`src/rtl/axi_arb_pkg.sv`:
```
// Shared types and constants for the two-master AXI read arbiter.
package axi_arb_pkg;

  typedef enum logic [1:0] {
    IDLE = 2'd0,
    ADDR = 2'd1,
    DATA = 2'd2
  } arb_state_t;

  localparam int M0 = 0;
  localparam int M1 = 1;
  localparam int DEFAULT_LEN_WIDTH = 8;

endpackage

```
`src/rtl/rr_pick_2.sv`:
```
// Two-way round-robin picker: with both requesting, the master that did not own last wins.
module rr_pick_2 (
  input  logic [1:0] req,
  input  logic       last_owner,
  output logic [1:0] pick
);

  always_comb begin
    pick = req;
    if (req == 2'b11) begin
      pick = last_owner ? 2'b01 : 2'b10;
    end
  end

endmodule

```
`src/rtl/axi_read_arbiter_2to1.sv`:
```
// Burst-granular round-robin arbiter sharing one AXI read port (AR + R subsets) between two masters.
module axi_read_arbiter_2to1
  import axi_arb_pkg::*;
#(
  parameter int ADDR_WIDTH = 32,
  parameter int DATA_WIDTH = 32,
  parameter int LEN_WIDTH  = DEFAULT_LEN_WIDTH,
  parameter int CNT_WIDTH  = 16
) (
  input  logic                  clk,
  input  logic                  rst,
  input  logic [ADDR_WIDTH-1:0] m0_araddr,
  input  logic [LEN_WIDTH-1:0]  m0_arlen,
  input  logic                  m0_arvalid,
  output logic                  m0_arready,
  output logic [DATA_WIDTH-1:0] m0_rdata,
  output logic                  m0_rvalid,
  output logic                  m0_rlast,
  input  logic                  m0_rready,
  input  logic [ADDR_WIDTH-1:0] m1_araddr,
  input  logic [LEN_WIDTH-1:0]  m1_arlen,
  input  logic                  m1_arvalid,
  output logic                  m1_arready,
  output logic [DATA_WIDTH-1:0] m1_rdata,
  output logic                  m1_rvalid,
  output logic                  m1_rlast,
  input  logic                  m1_rready,
  output logic [ADDR_WIDTH-1:0] s_araddr,
  output logic [LEN_WIDTH-1:0]  s_arlen,
  output logic                  s_arvalid,
  input  logic                  s_arready,
  input  logic [DATA_WIDTH-1:0] s_rdata,
  input  logic                  s_rvalid,
  input  logic                  s_rlast,
  output logic                  s_rready,
  output logic [1:0]            grant,
  output logic                  busy,
  output logic [CNT_WIDTH-1:0]  m0_burst_cnt,
  output logic [CNT_WIDTH-1:0]  m1_burst_cnt,
  output logic                  len_error
);

  arb_state_t           state;
  logic                 last_owner;
  logic [LEN_WIDTH-1:0] len_q;
  logic [LEN_WIDTH:0]   beat_cnt;
  logic [1:0]           pick;
  logic                 sel;
  logic                 in_addr;
  logic                 in_data;
  logic                 ar_fire;
  logic                 r_fire;
  logic                 len_hit;

  rr_pick_2 u_pick (
    .req        ({m1_arvalid, m0_arvalid}),
    .last_owner (last_owner),
    .pick       (pick)
  );

  assign sel     = grant[M1];
  assign in_addr = (state == ADDR);
  assign in_data = (state == DATA);

  // Handshakes: a transfer happens on a rising edge where valid and ready are both 1;
  // valid never waits on ready, and only the granted master is connected in ADDR/DATA.
  assign s_araddr   = sel ? m1_araddr : m0_araddr;
  assign s_arlen    = sel ? m1_arlen : m0_arlen;
  assign s_arvalid  = in_addr & (sel ? m1_arvalid : m0_arvalid);
  assign m0_arready = in_addr & grant[M0] & s_arready;
  assign m1_arready = in_addr & grant[M1] & s_arready;

  assign m0_rvalid = in_data & grant[M0] & s_rvalid;
  assign m1_rvalid = in_data & grant[M1] & s_rvalid;
  assign m0_rlast  = in_data & grant[M0] & s_rlast;
  assign m1_rlast  = in_data & grant[M1] & s_rlast;
  assign m0_rdata  = (in_data & grant[M0]) ? s_rdata : '0;
  assign m1_rdata  = (in_data & grant[M1]) ? s_rdata : '0;
  assign s_rready  = in_data & (sel ? m1_rready : m0_rready);

  assign ar_fire = s_arvalid & s_arready;
  assign r_fire  = s_rvalid & s_rready;
  // beat_cnt holds the index of the beat being transferred, so the final beat sees len_q.
  assign len_hit = (beat_cnt == {1'b0, len_q});

  always_ff @(posedge clk) begin
    if (rst) begin
      state        <= IDLE;
      grant        <= 2'b00;
      busy         <= 1'b0;
      last_owner   <= 1'b1;
      len_q        <= '0;
      beat_cnt     <= '0;
      m0_burst_cnt <= '0;
      m1_burst_cnt <= '0;
      len_error    <= 1'b0;
    end else begin
      case (state)
        IDLE: begin
          if (pick != 2'b00) begin
            grant <= pick;
            busy  <= 1'b1;
            state <= ADDR;
          end
        end
        ADDR: begin
          if (ar_fire) begin
            len_q    <= sel ? m1_arlen : m0_arlen;
            beat_cnt <= '0;
            state    <= DATA;
          end
        end
        DATA: begin
          if (r_fire) begin
            beat_cnt <= beat_cnt + {{LEN_WIDTH{1'b0}}, 1'b1};
            if (s_rlast) begin
              if (!len_hit) begin
                len_error <= 1'b1;
              end
              if (sel) begin
                m1_burst_cnt <= m1_burst_cnt + {{(CNT_WIDTH-1){1'b0}}, 1'b1};
              end else begin
                m0_burst_cnt <= m0_burst_cnt + {{(CNT_WIDTH-1){1'b0}}, 1'b1};
              end
              last_owner <= sel;
              grant      <= 2'b00;
              busy       <= 1'b0;
              state      <= IDLE;
            end else if (len_hit) begin
              len_error <= 1'b1;
            end
          end
        end
        default: begin
          grant <= 2'b00;
          busy  <= 1'b0;
          state <= IDLE;
        end
      endcase
    end
  end

endmodule
```
`config.mk`:
```
export PLATFORM = ihp-sg13g2
export DESIGN_NAME = axi_read_arbiter_2to1
export DESIGN_NICKNAME = d
export VERILOG_FILES = /design/src/rtl/axi_arb_pkg.sv /design/src/rtl/rr_pick_2.sv /design/src/rtl/axi_read_arbiter_2to1.sv
export SDC_FILE = /design/constraint.sdc
export NUM_CORES = 1
export LEC_CHECK = 0
export ABC_AREA = 0
export BUFFER_PORTS_ARGS = -buffer_cell sg13g2_buf_1
export CORE_MARGIN = 25
export CORE_UTILIZATION = 45
export DETAILED_ROUTE_END_ITERATION = 16
export PLACE_DENSITY = 0.85
export SYNTH_ARGS = -nofsm -noshare
export SYNTH_HDL_FRONTEND = slang
export SYNTH_SLANG_ARGS = --single-unit
```
`constraint.sdc`:
```
create_clock -name clk -period 1.5 [get_ports clk]
set_input_delay 0.225 -clock clk [delete_from_list [all_inputs] [get_ports clk]]
set_output_delay 0.225 -clock clk [all_outputs]
set_load 0.01 [all_outputs]
```
`ihp-sg13g2_excerpts/config.mk`:
```
# Excerpt of ihp-sg13g2/config.mk
# A value set with ?= is a default, which the design's own settings replace.
export DONT_USE_CELLS += \
sg13g2_lgcp_1 \
sg13g2_sighold \
sg13g2_slgcp_1 \
sg13g2_dfrbp_2
export IO_PLACER_V ?= Metal2
export IO_PLACER_H ?= Metal3
export MIN_ROUTING_LAYER    ?= Metal2
export MAX_ROUTING_LAYER    ?= Metal5
```
`ihp-sg13g2_excerpts/tech.lef`:
```
# Excerpt of ihp-sg13g2/lef/sg13g2_tech.lef
LAYER Metal2
  TYPE ROUTING ;
  DIRECTION VERTICAL ;
  PITCH 0.48 ;
  WIDTH 0.20 ;
END Metal2
LAYER Metal3
  TYPE ROUTING ;
  DIRECTION HORIZONTAL ;
  PITCH 0.42 ;
  WIDTH 0.20 ;
END Metal3
LAYER Metal4
  TYPE ROUTING ;
  DIRECTION VERTICAL ;
  PITCH 0.48 ;
  WIDTH 0.20 ;
END Metal4
LAYER Metal5
  TYPE ROUTING ;
  DIRECTION HORIZONTAL ;
  PITCH 0.42 ;
  WIDTH 0.20 ;
END Metal5
# Excerpt of ihp-sg13g2/lef/sg13g2_stdcell.lef
SITE CoreSite
  CLASS CORE ;
  SIZE 0.48 BY 3.78 ;
END CoreSite
```
`ihp-sg13g2_excerpts/setRC.tcl`:
```
# Excerpt of ihp-sg13g2/setRC.tcl
# Resistance in kohm and capacitance in pF, per um of wire. Final timing uses extracted values instead.
set_layer_rc -layer Metal2 -resistance 2.53519E-03 -capacitance 1.69121E-04
set_layer_rc -layer Metal3 -resistance 1.54329E-03 -capacitance 1.82832E-04
set_layer_rc -layer Metal4 -resistance 6.31424E-04 -capacitance 1.66454E-04
set_layer_rc -layer Metal5 -resistance 6.84051E-04 -capacitance 8.57431E-05
set_wire_rc -signal -resistance 2.07259E-03 -capacitance 1.73072E-04
set_wire_rc -clock -resistance 2.48603E-03 -capacitance 1.44812E-04
```
`ihp-sg13g2_excerpts/cells.lib`:
```
/* Excerpt of the cell library that the flow read, with its values unchanged. Cells: for some kinds
   of gate, the type with the most total area after synthesis (run 1). Some cells of the worst setup
   path after layout (run 1) are included. Some of that path's arcs have their delay table, with
   only the index points near the path's slews and loads. Other cells, attributes and tables are
   omitted. */
/* ihp-sg13g2/lib/sg13g2_stdcell_typ_1p20V_25C.lib */
library (sg13g2_stdcell_typ_1p20V_25C) {
  delay_model : table_lookup;
  capacitive_load_unit (1,pf);
  leakage_power_unit : "1pW";
  time_unit : "1ns";
  voltage_unit : "1V";
  nom_temperature : 25;
  nom_voltage : 1.2;
  operating_conditions (sg13g2_stdcell_typ_1p20V_25C) {
    process : 1;
    temperature : 25;
    voltage : 1.2;
  }
  lu_table_template (TIMING_DELAY_7x7ds1) {
    variable_1 : input_net_transition;
    variable_2 : total_output_net_capacitance;
  }
  cell (sg13g2_and2_1) {
    area : 9.072;
    cell_leakage_power : 137.61;
    pin (X) {
      direction : "output";
      function : "(A*B)";
    }
    pin (A) {
      direction : "input";
      capacitance : 0.00254256;
    }
    pin (B) {
      direction : "input";
      capacitance : 0.00253612;
    }
  }
  cell (sg13g2_buf_1) {
    area : 7.2576;
    pin (X) {
      direction : "output";
      function : "A";
      timing () {
        related_pin : "A";
        timing_sense : positive_unate;
        timing_type : combinational;
        cell_rise (TIMING_DELAY_7x7ds1) {
          index_1 ("0.0186, 0.0966");
          index_2 ("0.001, 0.0234");
          values ( \
            "0.0497009, 0.115315", \
            "0.0829743, 0.149228" \
          );
        }
      }
    }
    pin (A) {
      direction : "input";
      capacitance : 0.00226339;
    }
  }
  cell (sg13g2_dfrbpq_1) {
    area : 48.9888;
    cell_leakage_power : 510.516;
    pin (Q) {
      direction : "output";
      function : "IQ";
    }
    pin (CLK) {
      direction : "input";
      capacitance : 0.00276968;
    }
    pin (D) {
      direction : "input";
      capacitance : 0.00141962;
    }
    pin (RESET_B) {
      direction : "input";
      capacitance : 0.00508666;
    }
    ff (IQ,IQN) {
      clear : "RESET_B'";
      clocked_on : "CLK";
      next_state : "D";
    }
  }
  cell (sg13g2_mux2_1) {
    area : 18.144;
    cell_leakage_power : 246.339;
    pin (X) {
      direction : "output";
      function : "(!S*A0)+(S*A1)";
    }
    pin (A0) {
      direction : "input";
      capacitance : 0.00278055;
    }
    pin (A1) {
      direction : "input";
      capacitance : 0.00288461;
    }
    pin (S) {
      direction : "input";
      capacitance : 0.00505031;
    }
  }
  cell (sg13g2_nand3_1) {
    area : 9.072;
    pin (Y) {
      direction : "output";
      function : "!(A*B*C)";
      timing () {
        related_pin : "B";
        timing_sense : negative_unate;
        timing_type : combinational;
        cell_fall (TIMING_DELAY_7x7ds1) {
          index_1 ("0.0186, 0.0966");
          index_2 ("0.001, 0.0234");
          values ( \
            "0.0533148, 0.188643", \
            "0.0793009, 0.223065" \
          );
        }
      }
    }
    pin (A) {
      direction : "input";
      capacitance : 0.00287977;
    }
    pin (B) {
      direction : "input";
      capacitance : 0.00300949;
    }
    pin (C) {
      direction : "input";
      capacitance : 0.00297917;
    }
  }
  cell (sg13g2_nor2_1) {
    area : 7.2576;
    cell_leakage_power : 82.9235;
    pin (Y) {
      direction : "output";
      function : "!(A+B)";
    }
    pin (A) {
      direction : "input";
      capacitance : 0.00304068;
    }
    pin (B) {
      direction : "input";
      capacitance : 0.00291906;
    }
  }
  cell (sg13g2_nor2b_2) {
    area : 12.7008;
    pin (Y) {
      direction : "output";
      function : "!(A+!B_N)";
      timing () {
        related_pin : "B_N";
        timing_sense : positive_unate;
        timing_type : combinational;
        cell_rise (TIMING_DELAY_7x7ds1) {
          index_1 ("0.0186, 0.0966");
          index_2 ("0.001, 0.0468, 0.078");
          values ( \
            "0.0785573, 0.213982, 0.30378", \
            "0.116584, 0.252127, 0.34221" \
          );
        }
      }
    }
    pin (A) {
      direction : "input";
      capacitance : 0.00567165;
    }
    pin (B_N) {
      direction : "input";
      capacitance : 0.00268047;
    }
  }
  cell (sg13g2_or3_1) {
    area : 12.7008;
    pin (X) {
      direction : "output";
      function : "(A+B+C)";
      timing () {
        related_pin : "B";
        timing_sense : positive_unate;
        timing_type : combinational;
        cell_fall (TIMING_DELAY_7x7ds1) {
          index_1 ("0.0966, 0.174");
          index_2 ("0.001, 0.0234");
          values ( \
            "0.156272, 0.231527", \
            "0.177169, 0.254006" \
          );
        }
      }
    }
    pin (A) {
      direction : "input";
      capacitance : 0.00259423;
    }
    pin (B) {
      direction : "input";
      capacitance : 0.00252763;
    }
    pin (C) {
      direction : "input";
      capacitance : 0.00240308;
    }
  }
  cell (sg13g2_xnor2_1) {
    area : 14.5152;
    cell_leakage_power : 194.767;
    pin (Y) {
      direction : "output";
      function : "!(A^B)";
    }
    pin (A) {
      direction : "input";
      capacitance : 0.00562179;
    }
    pin (B) {
      direction : "input";
      capacitance : 0.00508831;
    }
  }
}
```
# --- Word-level counts from Yosys, hierarchy flattened ---
# Cells that the tools add are included.
word_totals:
  regBits: 56
  out_inout_bits: 148
  wordCells: 74
op_classes:
  addsub: 3
  eq_ne: 9
  muxes: 25
  bitwise_logic: 16
  n_reduce_logical: 12
ops:
  columns: ["op", "n"]
  rows:
  - ["$mux W32", 3]
  - ["$add A16 B1 Y16 const B", 2]
  - ["$reduce_and A4 Y1", 5]
  - ["$mux W9", 2]
  - ["$pmux W9 S2", 1]
  - ["$and A1 B1 Y1", 14]
  - ["$mux W2", 7]
  - ["$pmux W2 S3", 2]
  - ["$add A9 B1 Y9 const B", 1]
  - ["$eq A9 B8 Y1", 1]
  - ["$mux W1", 8]
  - ["$mux W8", 1]
  - ["$ne A2 B2 Y1 const B", 3]
  - ["$reduce_and A3 Y1", 2]
  - ["$reduce_bool A2 Y1", 3]
  - ["$eq A2 B2 Y1 const B", 2]
  - ["$ne A2 B1 Y1 const B", 2]
  - ["$pmux W1 S3", 1]
  - ["$eq A2 B1 Y1 const B", 1]
  - ["$logic_not A2 Y1", 1]
  - ["$not A1 Y1", 2]
  - ["$reduce_and A2 Y1", 1]

# --- Depth between registers and ports, before layout ---
# Gate-level depths: netlist (run 1).
logic_depth:
  ltp_word: 5
  ltp_mapped: 9
  ltp_nobuf: 5

# --- Hierarchy ---
# From an unflattened synthesis (run 1), not the netlist that was laid out.
unflattened:
  hier_cells: 443
  hier_area_um2: 6794.9
modules_own_cells:
  columns: ["mod", "instances", "cells_each", "area_per_inst_um2", "seq_area_each_um2"]
  rows:
  - ["axi_read_arbiter_2to1", 1, 439, 6762.2, 2743.4]
  - ["rr_pick_2", 1, 4, 32.7, 0.0]

# --- Worst setup path before layout (run 1) ---
# Ideal clock, no wire load.
synth_path:
  path_kind: "flip-flop to output port"
  start: "register grant[1]"
  end: "output s_araddr[10]"
  arrival_time_ns: 0.993
  required_ns: 1.275
  slack_ns: 0.282
  path_stages_with_launch: 6
  n_path_buf: 4
  path_cell_list: "dfrbpq_1 buf_4 buf_4 buf_2 buf_1 mux2_1"
synth_via:
  elab_chain_cells: 1
synth_lines:
  columns: ["item", "line_no", "text"]
  rows:
  - ["start, declared", "axi_read_arbiter_2to1.sv:36", "output logic [1:0] grant,"]
  - ["start signal, assigned", "axi_read_arbiter_2to1.sv:101", "grant <= pick;"]
  - ["$mux W32", "axi_read_arbiter_2to1.sv:67", "assign s_araddr = sel ? m1_araddr : m0_araddr;"]
  - ["end, declared", "axi_read_arbiter_2to1.sv:28", "output logic [ADDR_WIDTH-1:0] s_araddr,"]
# No other way between the ends.

# --- Final worst setup path (run 1) ---
layout_path:
  start: "register state[1]"
  end: "register beat_cnt[8]"
layout_via:
  elab_chain_cells: 5
  elab_cells_between_ends: 11
layout_lines:
  columns: ["item", "line_no", "text"]
  rows:
  - ["start, declared", "axi_read_arbiter_2to1.sv:43", "arb_state_t state;"]
  - ["start signal, assigned", "axi_read_arbiter_2to1.sv:88", "state <= IDLE;"]
  - ["start signal, assigned", "axi_read_arbiter_2to1.sv:103", "state <= ADDR;"]
  - ["start signal, assigned", "axi_read_arbiter_2to1.sv:110", "state <= DATA;"]
  - ["$eq A2 B1 Y1 or $eq A2 B2 Y1 (tied branches)", "axi_read_arbiter_2to1.sv:62, axi_read_arbiter_2to1.sv:98, axi_read_arbiter_2to1.sv:63", null]
  - ["$and A1 B1 Y1 (on tied branches)", "axi_read_arbiter_2to1.sv:69, axi_read_arbiter_2to1.sv:79", null]
  - ["$and A1 B1 Y1 (on tied branches)", "axi_read_arbiter_2to1.sv:81, axi_read_arbiter_2to1.sv:82", null]
  - ["$ne A2 B1 Y1 (no source line)", null, null]
  - ["$reduce_and A3 Y1 (no source line)", null, null]
  - ["end signal, assigned", "axi_read_arbiter_2to1.sv:115", "beat_cnt <= beat_cnt + {{LEN_WIDTH{1'b0}}, 1'b1};"]
  - ["end, declared", "axi_read_arbiter_2to1.sv:46", "logic [LEN_WIDTH:0] beat_cnt;"]
# Several ways; a longest one is shown, not always the timed one.
# A chain may end at the register's enable or synchronous reset.

# --- Use of the excerpt's cells after synthesis (run 1) ---
synth_cells_by_type:
  columns: ["cell_type", "n", "total_area_um2"]
  rows:
  - ["dfrbpq_1", 56, 2743.4]
  - ["mux2_1", 42, 762.0]
  - ["and2_1", 79, 716.7]
  - ["xnor2_1", 31, 450.0]
  - ["nor2_1", 59, 428.2]
  - ["buf_1", 20, 145.2]
  - ["nand3_1", 13, 117.9]
  - ["or3_1", 2, 25.4]
  - ["nor2b_2", 1, 12.7]
  - ["other types (23)", 138, 1446.0]
  - ["total", 441, 6847.4]

# --- Worst setup path after layout (run 1), arc by arc ---
# Loads are pin plus wire capacitance. Wire resistance can move a delay away from a plain table lookup.
layout_launch:
  path_kind: "flip-flop to flip-flop"
  launch_clock_arrival_ns: 0.2217
layout_arcs:
  columns: ["cell_type", "pins", "edges", "input_wire_delay_ns", "input_slew_ns", "fanout", "load_pF", "arc_delay_ns", "t_out_ns"]
  rows:
  - ["dfrbpq_2", "CLK->Q", "rise->rise", 0.0000, 0.0469, 6, 0.0257, 0.2197, 0.4414]
  - ["nor2b_2", "B_N->Y", "rise->rise", 0.0001, 0.0636, 3, 0.0164, 0.1460, 0.5874]
  - ["buf_2", "A->X", "rise->rise", 0.0003, 0.0948, 2, 0.0091, 0.1053, 0.6930]
  - ["buf_1", "A->X", "rise->rise", 0.0001, 0.0328, 5, 0.0183, 0.1064, 0.7995]
  - ["nand3_1", "B->Y", "rise->fall", 0.0002, 0.0821, 3, 0.0208, 0.2002, 0.9999]
  - ["a21o_1", "A2->X", "fall->fall", 0.0002, 0.2002, 6, 0.0273, 0.2348, 1.2349]
  - ["or3_1", "B->X", "fall->fall", 0.0004, 0.0982, 1, 0.0043, 0.1678, 1.4030]
  - ["a21oi_1", "A2->Y", "fall->rise", 0.0000, 0.0380, 1, 0.0054, 0.0879, 1.4910]
layout_capture:
  arrival_time_ns: 1.4911
  required_ns: 1.5930
  slack_ns: 0.1019

==> results.txt, run 1 <==
The sum of routed wire length over all layers is 22.2 mm. The clock edge transition at the registers on the reported setup and hold paths came out at 0.05 ns. The netlist area before placement came out at 6850 um^2. 0 antenna diodes ended up in the layout. For the final routed database, the setup TNS stands at 0 ns. In this run the mean area of a mapped cell was 15.5 um^2.

The instance count after placement with tap cells included is 769. The floorplan die width came out at 173 um. TritonCTS built the clock tree. The number of max-slew violations in the final report came to 0.

The number of ports placed on the die boundary came out at 269. The peak fanout along the critical path is 6. The number of rows in the core area is 32. The flow ran to the end, and the final reports show no timing, DRC or antenna violations.

The sequential standard cell area is 2750 um^2. The power density over cell area is 317 nW/um^2. The via count is 4113. The vertical die dimension is 173 um. The maximum number of pins on one net before global-route repair is 9. The actual slew at the worst max-slew pin is 0.306 ns. The clock insertion delay at the later pin of the skew report came out at 0.22 ns. The tree is rooted in a sg13g2_buf_4.

The area share of the largest cell type after synthesis came out at 40.1%. The via count of the first global-routing pass came out at 4105. The worst path meets setup with 0.102 ns of slack. The final critical-path share of the clock period came out at 93.2%.

The number of hold buffers added after CTS was 0. After routing the design area is 9370 um^2. Between clock sinks in the finished design, the worst skew comes to 0.00431 ns. Routability-driven placement finished with a final weighted congestion of 0.674.

The most critical setup path has its startpoint at state[1]. The final-report hold violation count was 0. The number of max-fanout violations in the final report came out at 0. The path class of the tightest hold or removal check is in2reg. The top achievable clock speed came out at 715 MHz.

The region available for standard cell placement spans 14900 um^2. The startpoint identified for the worst hold timing path is m1_arvalid. The post-detailed-route DRC marker count is 0.

Setup violations remaining at the end of the flow were counted as 0. The number of well taps is 0. The peak supply drop is 3460 uV. The unique cell type count in the Yosys netlist came out at 32. Compared with the post-synthesis result, the final layout area differs by 36.9%. The number of buffers added on ports is 268. For this run, the detailed router's first-pass iteration total came to 5. The synthesized design contains 56 register bits. Data on the critical path arrives at its endpoint at 1.49 ns. The non-filler instance count after layout is 781. Global routing consumed, over all layers together, 9.45% of the routing resources. The total overflow reported by the global router is 0. The fraction of the core area covered by cells at the end of the flow came out at 63.0%. The critical path capture point type is a flop.

After detailed routing, the average wire length per cell comes to 28.4 um. The placed wire-length estimate after detailed placement came out at 19.7 mm. The biggest area contributor in the post-synthesis netlist is sg13g2_dfrbpq_1. The critical path is of the reg2reg type.

The beginning of the worst register-to-register path is state[1]. The area of the die is 30100 um^2. In the final layout, the share of cells above drive strength 1 is 3.97%. The proportion of synthesized chip area in sequential cells came out at 40.1%. The first global-routing pass estimated 31.9 mm of wire. The remaining number of nets flagged by the antenna check after routing is 0. The number of CTS-inserted buffers came out at 9. The per-cell via count in the routed design came out at 5.27.

At the end of the flow, the number of nets in the layout was 904. Ranked by total cell area, the synthesized netlist is headed by sg13g2_dfrbpq_1 (40%), sg13g2_mux2_1 (11%), sg13g2_and2_1 (10%). The number of instances in the synthesized netlist is 441. The Yosys warning count came out at 1.

Before CTS, the worst setup slack after placement is 0.0928 ns. The initial core utilization is 46.1%. No sink is reached through more buffers than the 2 on the longest clock path.

For this design the static power due to leakage is 383 nW. The initial detailed-routing violation count is 160. The placed instances occupy a cell area of 9170 um^2. The clock period could shrink to 1.40 ns. The number of levels in the clock H-tree came out at 3.

The footprint of the multi-input gates came out at 3720 um^2. The max-capacitance violation count came out at 0. The number of fill cells in the layout came out at 807. The initial antenna violation count was 0.

The max-slew headroom at the worst pin is 87.8%. STA classifies the critical path startpoint as a flop. STA puts the critical path data required time at 1.59 ns. The clock net sink count is 56.
==> stage by stage <==
step           hold WS (ns)  total power [mW]
2_1_floorplan         0.288              2.30
3_3_place_gp          0.308              2.46
3_5_place_dp          0.317              2.47
4_1_cts               0.270              2.98
5_1_grt               0.280              3.08
6_report              0.285              2.97
==> flip-flops by register name (all words and copies together) (netlist names) <==
name / count
state: 2
grant: 2
beat_cnt: 9
busy: 1
last_owner: 1
len_q: 8
len_error: 1
m0_burst_cnt: 16
m1_burst_cnt: 16
==> cell usage in the layout, fill, tap and decap left out, types with 3 or more instances in the layout <==
cell,instances
sg13g2_tiehi,56
sg13g2_buf_2,5
sg13g2_nand2_1,20
sg13g2_a22oi_1,3
sg13g2_nor4_1,13
sg13g2_buf_1,297
sg13g2_xor2_1,14
sg13g2_nor2b_1,3
sg13g2_xnor2_1,31
sg13g2_nand3b_1,5
sg13g2_buf_4,14
sg13g2_nand4_1,5
sg13g2_inv_1,13
sg13g2_mux2_1,42
sg13g2_and2_1,77
sg13g2_and3_1,5
sg13g2_nor3_1,15
sg13g2_nor2_1,59
sg13g2_dfrbpq_1,54
sg13g2_and4_1,4
sg13g2_o21ai_1,6
sg13g2_nand3_1,13
sg13g2_a21oi_1,9
sg13g2_nand2b_1,3
==> layer usage <==
layer   vias up  track usage, %  wire length (um)
Metal2     1900            24.4             12200
Metal1     2121               -                 -
Metal3       92            14.2              9250
Metal4        0           0.438               693
Metal5        -               0                 0
==> path summary, 6_finish.rpt <==
| kind | end | slack (ns) | depth (start not counted) |
|---|---|---|---|
| max | beat_cnt[8] | 0.10 | 7 |
| min | state[0] | 0.29 | 3 |
| max reg2reg | beat_cnt[8] | 0.10 | 7 |
| min reg2reg | state[0] | 0.31 | 1 |
==> final cells by class <==
class                           instances  share of cell area (%)
Timing Repair Buffer                  308                    24.5
Sequential cell                        56                    29.3
Tie cell                               56                    4.34
Clock buffer                            9                    1.39
Multi-Input combinational cell        339                    39.7
Inverter                               13                   0.755
==> cells in the mapped netlist, drive strengths merged <==
cell    instances
nand4           5
nand3          13
nor2           60
inv            13
mux2           43
a22oi           3
buf            32
a21oi           9
and4            4
nor4           15
or3             3
nand2          20
and2           79
xor2           14
o21ai           6
nor3           15
tiehi           1
xnor2          31
nor2b           5
dfrbpq         56
a21o            1
nand3b          5
and3            5
nand2b          3
==> report_power, final <==
group | switching [mW] | internal [mW]
registers | 0.0161 | 2.04
clock network | 0.296 | 0.222
logic | 0.209 | 0.191
total | 0.521 | 2.45
==> logic make-up (layout without fill, tap and decap cells) <==
logic type,count (synthesis),count (layout),synth area share [%]
flops,56,56,40.1
buf+inv,45,330,5.78
other cells,1,56,0.106
mux,43,43,11.4
simple gates,232,232,30.4
compound gates,19,19,2.65
xor+xnor,45,45,9.54
==> timing repair <==
| item | 4_1_cts | 5_1_grt |
|---|---|---|
| resized for setup | 5 | 7 |
| pin swaps | 0 | 1 |
| setup buffers | 0 | 3 |
| setup endpoints to repair | 60 | 63 |
==> worst max-delay path, stage by stage, from the launching register on <==
cell and delay, ns:
sg13g2_dfrbpq_2 0.22, sg13g2_nor2b_2 0.15, sg13g2_buf_2 0.11, sg13g2_buf_1 0.11, sg13g2_nand3_1 0.20, sg13g2_a21o_1 0.23, sg13g2_or3_1 0.17, sg13g2_a21oi_1 0.09
(Power assumes the default switching activity.)
==> inputs of run 2 (changes only) <==
- CORE_MARGIN: 25 -> 22
- SYNTH_HIERARCHICAL: unset -> 1
==> run 2 against run 1 <==
Net effect: sequential cell count stayed put; highest routed layer unchanged; critical endpoint is now m1_rdata[10]; critical path depth is 2 lower; global-route usage is 0.36 points higher; largest power group unchanged; combinational power is 1% higher; sequential power hardly changed.
==> results.txt, run 2 <==
The flow ran to the end, and the final reports show no timing, DRC or antenna violations. The number of max-slew violations in the final report is 0 (unchanged). The final critical-path share of the clock period is 94.3% (+1.1 points). The required time reported for the critical path endpoint is 1.27 ns (-0.32 ns).

The internal power consumption came out at 2.45 mW (about the same). The via count of the first global-routing pass is 3992 (-2.8%). The area of the placeable core came out at 14800 um^2 (-0.39%). The clock insertion delay at the later pin of the skew report is 0.24 ns (+0.02 ns). The max-slew headroom at the worst pin is 86.4% (-1.4 points). The internal reg-to-reg setup slack is 0.13 ns (+0.03 ns).

The worst-case setup slack after placement is 0.0542 ns (-0.0386 ns). The initial antenna violation count came out at 0 (unchanged). The initial core utilization came out at 45.9% (-0.17 points). By area, the combinational part of the netlist is dominated by simple AND/OR/NAND/NOR gates.

The number of instances in the synthesized netlist is 443 (+0.45%). The proportion of synthesized chip area in sequential cells came out at 40.4% (+0.31 points). In the final layout, the registers with the most flip-flops are m0_burst_cnt x16, m1_burst_cnt x16, beat_cnt x9. The sequential share of power came out at 68.8% (-0.3 points). The area fraction in and, or, nand and nor cells after synthesis is 30.4% (-0.032 points). The peak fanout along the critical path is 8 (+2). The standard cell area after detailed placement came out at 9180 um^2 (about the same). In the layout the commonest cells are sg13g2_buf_1 (296), sg13g2_and2_1 (82), sg13g2_nor2_1 (58), sg13g2_tiehi (56), sg13g2_dfrbpq_1 (55). The clock net sink count was 56 (unchanged). The power after layout came to 2.98 mW (+0.32%). The non-filler instance count after layout was 782 (+0.13%). By instance count, the leading cell after synthesis is sg13g2_and2_1. The fraction of power spent switching nets came out at 17.8% (+0.28 points).

STA classifies the critical path startpoint as a flop. The switching power summed over all nets is 0.531 mW (+1.9%). The worst-case reg-to-reg path depth was 5 (-2). The post-synthesis to final-layout area growth came out at 37.5%. The detailed-routing wirelength on Metal2 came out at 9.21 mm (-25%).

The number of well taps is 0 (unchanged). The max-capacitance violation count is 0 (unchanged). The critical path goes through nor2b_2, and2_2, buf_1, and2_1, buf_1. The area share of xor/xnor cells in the synthesized design came out at 8.54% (-0.99 points). The share of final-layout standard cells stronger than drive strength 1 is 3.58% (-0.39 points). The clock edge transition at the registers on the reported setup and hold paths came to 0.05 ns (about the same).

The instance count after placement with tap cells included came out at 771 (+0.26%). The worst register-to-register path begins at m0_burst_cnt[3]. In the post-synthesis netlist, the biggest area contributors are sg13g2_dfrbpq_1 (40%), sg13g2_mux2_1 (12%), sg13g2_and2_1 (11%).

The Metal3 routed wirelength is 11.1 mm (+20%). After synthesis, the most frequently instantiated cells are sg13g2_and2_1 (84), sg13g2_nor2_1 (58), sg13g2_dfrbpq_1 (56). The number of ports placed on the die boundary came out at 269 (unchanged).

The cell sitting at the root of the clock tree is a sg13g2_buf_4. The vertical die dimension came out at 167 um (-3.7%). The total overflow reported by the global router came out at 0 (unchanged).

The number of CTS-inserted buffers is 9 (unchanged). The launching element of the worst setup path is state[1]. The longest individual stage delay on the worst path is 0.22 ns (about the same).

The power density over cell area is 319 nW/um^2 (+0.63%). The top achievable clock speed came out at 707 MHz (-1.1%). The clock tree buffer depth came out at 2 (unchanged). The average detailed-routed wire length per instance is 26.7 um (-6.0%). The most common cell type on the critical path is sg13g2_buf_1. The floorplan die width is 167 um (-3.7%). The initial detailed-routing violation count is 196 (+23%). The weighted congestion at the end of routability-driven global placement is 0.690 (+2.3%). The cell area after layout is 9340 um^2 (-0.31%). The hold-critical path endpoint is state[1]. Setup repair after global routing left no endpoint under its margin. The global-route usage over all layers is 9.81% (+0.36 points). The area share of the largest cell type after synthesis came out at 40.4% (+0.31 points). The number of cells on the worst hold path came out at 2 (-1). The sum of routed wire length over all layers came out at 20.9 mm (-5.9%). The relative contribution of combinational cells to total power is 13.5% (about the same).

The clock network fraction of design power is 17.6% (+0.2 points). The average footprint of a synthesized cell came out at 15.3 um^2 (-1.2%). The netlist area before placement is 6790 um^2 (-0.77%). The data arrival time of the worst path is 1.19 ns (-0.30 ns). The static leakage is 388 nW (+1.3%). The synthesis-stage register bit count came out at 56 (unchanged). In this run the worst hold path is classified as in2reg.

The remaining number of nets flagged by the antenna check after routing came out at 0 (unchanged). By startpoint and endpoint, the worst setup path is classified as reg2out. The post-detailed-route DRC marker count is 0 (unchanged). The peak supply drop is 3840 uV (+11%). The number of buffers added on ports was 268 (unchanged). The cell at the slowest stage of the critical path is sg13g2_dfrbpq_2. The compound-cell area share of the yosys netlist came out at 3.28% (+0.64 points). The actual slew at the worst max-slew pin came to 0.341 ns (+0.0345 ns). The most instantiated flip-flop cell in the synthesis netlist is sg13g2_dfrbpq_1.

The worst setup path is captured at a primary output. The commonest non-fill, non-tap cell in the layout is sg13g2_buf_1. The via count came out at 3998 (-2.8%). The unique cell type count in the Yosys netlist is 28 (-13%). The detailed-router iteration count before antenna repair is 4 (-1). The startpoint identified for the worst hold timing path is rst. The placed wire-length estimate after detailed placement is 18.5 mm (-6.0%). The area of the die was 27800 um^2 (-7.3%). The wire length of the first global-routing pass came out at 30.4 mm (-4.7%). The per-cell via count in the routed design is 5.11 (-2.9%). The fraction of the core area covered by cells at the end of the flow was 63.1% (about the same). The final-report hold violation count came out at 0 (unchanged).

The endpoint identified for the worst register-to-register timing path is m0_burst_cnt[14]. The number of max-fanout violations in the final report came out at 0 (unchanged). The post-synthesis mux area share came to 12.0% (+0.60 points).

The library cell occupying the most area in the post-synthesis netlist is sg13g2_dfrbpq_1. The maximum number of pins on one net before global-route repair is 9 (unchanged). The Metal4 layer wire length in the routed design came out at 574 um (-17%). The TritonCTS clock tree is done. The antenna diode count came to 0 (unchanged). The post-layout worst setup margin came out at 0.0857 ns (-0.0162 ns).

The number of setup violations in the final report came out at 0 (unchanged). The number of nets in the final layout is 905 (+0.11%). The number of rows in the core area is 32 (unchanged). The number of levels in the clock H-tree was 3 (unchanged). The Yosys warning count was 4 (+3). The minimum period implied by the final worst setup slack came out at 1.41 ns (+0.0162 ns).

The final worst clock skew came out at 0.00607 ns (+0.00176 ns).
==> run 2: cell types whose count changed after synthesis, sizes merged, moves of 3 or more <==
cell	delta
nand4	+3
nor4	-7
xor2	+4
xnor2	-9
and2	+5
o21ai	+5
==> run 2: per-stage QoR <==
stage	hold WS (ns)	TNS, ns
2_1_floorplan	0.288	0
3_3_place_gp	0.300	0
3_5_place_dp	0.313	0
4_1_cts	0.229	-0.144
5_1_grt	0.228	0
6_report	0.234	0
==> run 2: cell type report <==
class,instances,area [um^2]
Clock buffer,9,131
Fill cell,768,5460
Inverter,13,70.8
Multi-Input combinational cell,339,3690
Sequential cell,56,2750
Tie cell,56,406
Timing Repair Buffer,309,2300
==> run 2: how the worst max path moves through the flow <==
| stage | end | cells past startpoint |
|---|---|---|
| floorplan | m1_burst_cnt[14] | 6 |
| global placement | m1_burst_cnt[14] | 7 |
| detailed placement | m1_burst_cnt[15] | 7 |
| CTS | s_araddr[11] | 5 |
| global route | s_arlen[5] | 5 |
| finish | m1_rdata[10] | 5 |
==> run 2: power by group through the flow <==
stage,combinational [mW],sequential (mW),clock (mW)
global route,0.440,2.05,0.602
CTS,0.399,2.05,0.549
detailed placement,0.397,2.08,0
floorplan,0.217,2.08,0
finish,0.404,2.05,0.526
global placement,0.386,2.08,0
==> run 2: routing by layer <==
layer | GRT usage (%) | part of all wire, %
Metal3 | 17.4 | 53
Metal4 | 0.0323 | 2.8
Metal5 | 0 | 0
Metal2 | 22.3 | 44
==> run 2: worst max-delay path: cells and delay by family, from the launching register on <==
| kind | cells | cell delay [ns] |
|---|---|---|
| buffers and inverters | 2 | 0.28 |
| DFF | 1 | 0.22 |
| and+or+nand+nor | 3 | 0.45 |
==> run 2: what timing repair did <==
action                                  4_1_cts  5_1_grt
endpoints found under the setup margin       64       76
setup buffers                                 0        2
gates resized for setup                       4        7
hold buffers                                  0        0
==> run 2: logic make-up (layout without fill, tap and decap cells) <==
logic type | count (synthesis) | in the layout
simple gates | 230 | 230
other cells | 1 | 56
mux | 45 | 45
xor+xnor | 40 | 40
flops | 56 | 56
buf+inv | 47 | 331
compound gates | 24 | 24
==> inputs of run 3 (changes only) <==
- GPL_TIMING_DRIVEN: unset -> 0
- PLACE_DENSITY: 0.85 -> 0.82
==> run 3 against run 2 <==
Net effect: clock power grew 3%; cell count grew 3.1%; critical path depth grew 2; sequential share of layout area shrank 1.6 points; worst setup slack lost 0.016 ns; critical path type unchanged.
==> results.txt, run 3 (same netlist as run 2, synthesis figures left out) <==
The placed wire-length estimate after detailed placement is 19.0 mm (+2.6%). The max-capacitance violation count is 0 (unchanged). The max-slew headroom at the worst pin is 92.5% (+6.1 points).

In this run the clock root is driven by a sg13g2_buf_4. The fraction of power spent switching nets is 18.4% (+0.63 points). The number of ports placed on the die boundary came out at 269 (unchanged). The number of CTS-inserted buffers came out at 9 (unchanged). The remaining number of nets flagged by the antenna check after routing came out at 0 (unchanged).

The static leakage is 368 nW (-5.1%). The run finished with clean final reports. The number of max-slew violations in the final report was 0 (unchanged). The required time reported for the critical path endpoint is 1.27 ns (about the same). The relative contribution of combinational cells to total power is 15.3% (+1.8 points). The peak supply drop was 3660 uV (-4.7%). The peak fanout along the critical path is 8 (unchanged). The detailed-routing wirelength on Metal2 is 10.0 mm (+8.6%). The global-route usage over all layers is 10.4% (+0.57 points). The category of the critical setup timing path is reg2out. The final critical-path share of the clock period came out at 95.4% (+1.1 points).

The clock insertion delay at the later pin of the skew report is 0.24 ns (about the same). The vertical die dimension is 167 um (unchanged). The worst setup path is launched from a flop.

The data arrival time of the worst path is 1.21 ns (+0.02 ns). The cell area after layout came out at 9900 um^2 (+6.0%). The area of the die came to 27800 um^2 (unchanged). The post-layout worst setup margin came out at 0.0693 ns (-0.0164 ns). The average detailed-routed wire length per instance is 27.5 um (+3.2%). The number of levels in the clock H-tree is 3 (unchanged).

The wire length of the first global-routing pass is 32.4 mm (+6.5%). The worst-case setup slack after placement is -0.396 ns (-0.450 ns). The number of fill cells in the layout was 725 (-5.6%).

The clock network fraction of design power is 17.8% (+0.2 points). The top achievable clock speed came out at 699 MHz (-1.1%). The worst hold path belongs to the class in2reg. The weighted congestion at the end of routability-driven global placement came out at 0.688 (-0.29%). In the final layout, the registers with the most flip-flops are m0_burst_cnt x16, m1_burst_cnt x16, beat_cnt x9. TritonCTS built the clock tree. The standard cell area after detailed placement is 9270 um^2 (+1.0%). The internal reg-to-reg setup slack came out at 0.11 ns (-0.02 ns). The clock edge transition at the registers on the reported setup and hold paths is 0.05 ns (about the same). The share of final-layout standard cells stronger than drive strength 1 came out at 8.44% (+4.9 points). The actual slew at the worst max-slew pin is 0.188 ns (-0.153 ns). Tracing the worst setup path back leads to its startpoint at state[1]. The critical path capture point type is a primary output.

The Metal3 routed wirelength came out at 11.5 mm (+4.0%). The initial antenna violation count came to 0 (unchanged). The number of nets in the final layout came out at 929 (+2.7%).

The power after layout came out at 3.06 mW (+2.7%). The number of well taps came out at 0 (unchanged). The detailed-router iteration count before antenna repair is 4 (unchanged). The number of setup violations in the final report is 0 (unchanged). The post-detailed-route DRC marker count is 0 (unchanged).

The footprint of the multi-input gates is 3710 um^2 (+0.44%). The worst setup path endpoint is m1_rdata[10]. The clock net sink count came out at 56 (unchanged). The sequential share of power is 67.0% (-1.8 points). The via count of the first global-routing pass is 4218 (+5.7%). The commonest non-fill, non-tap cell in the layout is sg13g2_buf_1. The switching power summed over all nets is 0.564 mW (+6.3%). The internal power consumption is 2.50 mW (+1.9%). The antenna diode count came out at 0 (unchanged). The library cells used most frequently in the layout, excluding fill and tap cells, are sg13g2_buf_1 (284), sg13g2_and2_1 (82), sg13g2_nor2_1 (58), sg13g2_tiehi (56), sg13g2_dfrbpq_1 (53).

The number of buffers added on ports was 266 (-0.75%). The initial core utilization came out at 45.9% (unchanged). The area of the placeable core came out at 14800 um^2 (unchanged).

The number of max-fanout violations in the final report is 0 (unchanged). The via count came to 4231 (+5.8%). The worst-case reg-to-reg path depth is 7 (+2). The power density over cell area came out at 309 nW/um^2 (-3.1%). Setup repair after global routing could not meet its margin everywhere. The total overflow reported by the global router was 0 (unchanged).

The final-report hold violation count is 0 (unchanged). The per-cell via count in the routed design was 5.25 (+2.7%). The capture instance of the worst register-to-register path is m1_burst_cnt[15]. The post-synthesis to final-layout area growth came out at 45.8%. The final worst clock skew is 0.00606 ns (-0.0000126 ns). The initial detailed-routing violation count is 183 (-6.6%). The maximum number of pins on one net before global-route repair is 9 (unchanged). The beginning of the worst register-to-register path is grant[1]. The sequential standard cell area is 2750 um^2 (+0.13%).

The minimum period implied by the final worst setup slack is 1.43 ns (+0.0164 ns). The clock tree buffer depth is 2 (unchanged). The number of buffers inserted for hold repair after clock tree synthesis is 0 (unchanged). The sum of routed wire length over all layers is 22.2 mm (+6.3%). The Metal4 layer wire length in the routed design was 623 um (+8.5%). The floorplan die width is 167 um (unchanged). The number of rows in the core area is 32 (unchanged).
-- run 3: changes by cell type in the layout (fill, tap and decap cells not counted), sizes merged --
cell  delta
buf     +24
-- run 3: final cells by class --
class | instances | area share [%]
Timing Repair Buffer | 304 | 25.0
Tie cell | 56 | 4.10
Buffer | 29 | 3.66
Clock buffer | 9 | 1.32
Sequential cell | 56 | 27.8
Multi-Input combinational cell | 339 | 37.5
Inverter | 13 | 0.714
-- run 3: critical path, stage by stage, from the launching register on --
cell and delay (ns):
sg13g2_dfrbpq_2 0.20, sg13g2_nor2b_2 0.12, sg13g2_buf_8 0.09, sg13g2_and2_2 0.13, sg13g2_buf_1 0.13, sg13g2_buf_8 0.10
sg13g2_and2_1 0.09, sg13g2_buf_1 0.12
-- run 3: layer usage --
layer,share of wire [%],GRT usage (%)
Metal3,52,18.1
Metal5,0.13,0
Metal2,45,24.0
Metal4,2.8,0.0808
-- run 3: how the worst min path moves through the flow --
stage / from / cells after the start / endpoint / slack, ns
floorplan: beat_cnt[8] / 2 / beat_cnt[8] / 0.29
detailed placement: beat_cnt[8] / 2 / beat_cnt[8] / 0.31
CTS: m1_arvalid / 5 / grant[1] / 0.25
global route: m1_arvalid / 5 / grant[1] / 0.27
finish: m1_arvalid / 5 / grant[1] / 0.26
global placement: beat_cnt[8] / 2 / beat_cnt[8] / 0.30
-- run 3: power groups by stage --
| stage | logic (mW) | registers [mW] | clock network, mW |
|---|---|---|---|
| 2_1_floorplan | 0.217 | 2.08 | 0 |
| 3_3_place_gp | 0.387 | 2.08 | 0 |
| 3_5_place_dp | 0.413 | 2.08 | 0 |
| 4_1_cts | 0.450 | 2.05 | 0.558 |
| 5_1_grt | 0.504 | 2.05 | 0.602 |
| 6_report | 0.468 | 2.05 | 0.544 |
-- run 3: stage by stage --
| step | util, % | setup TNS, ns | cells | hold WS (ns) |
|---|---|---|---|---|
| floorplan | - | 0 | 498 | 0.288 |
| global placement | 61.6 | -0.109 | 764 | 0.301 |
| detailed placement | 62.6 | -17.35 | 784 | 0.311 |
| CTS | 65.7 | 0 | 798 | 0.250 |
| global route | 66.9 | -0.0272 | 806 | 0.271 |
| finish | 66.9 | 0 | 806 | 0.259 |
-- run 3: timing repair --
action	4_1_cts	5_1_grt
endpoints found under the setup margin	121	80
pin swaps	2	3
setup buffers	9	9
hold endpoints to repair	0	0
resized for setup	65	18
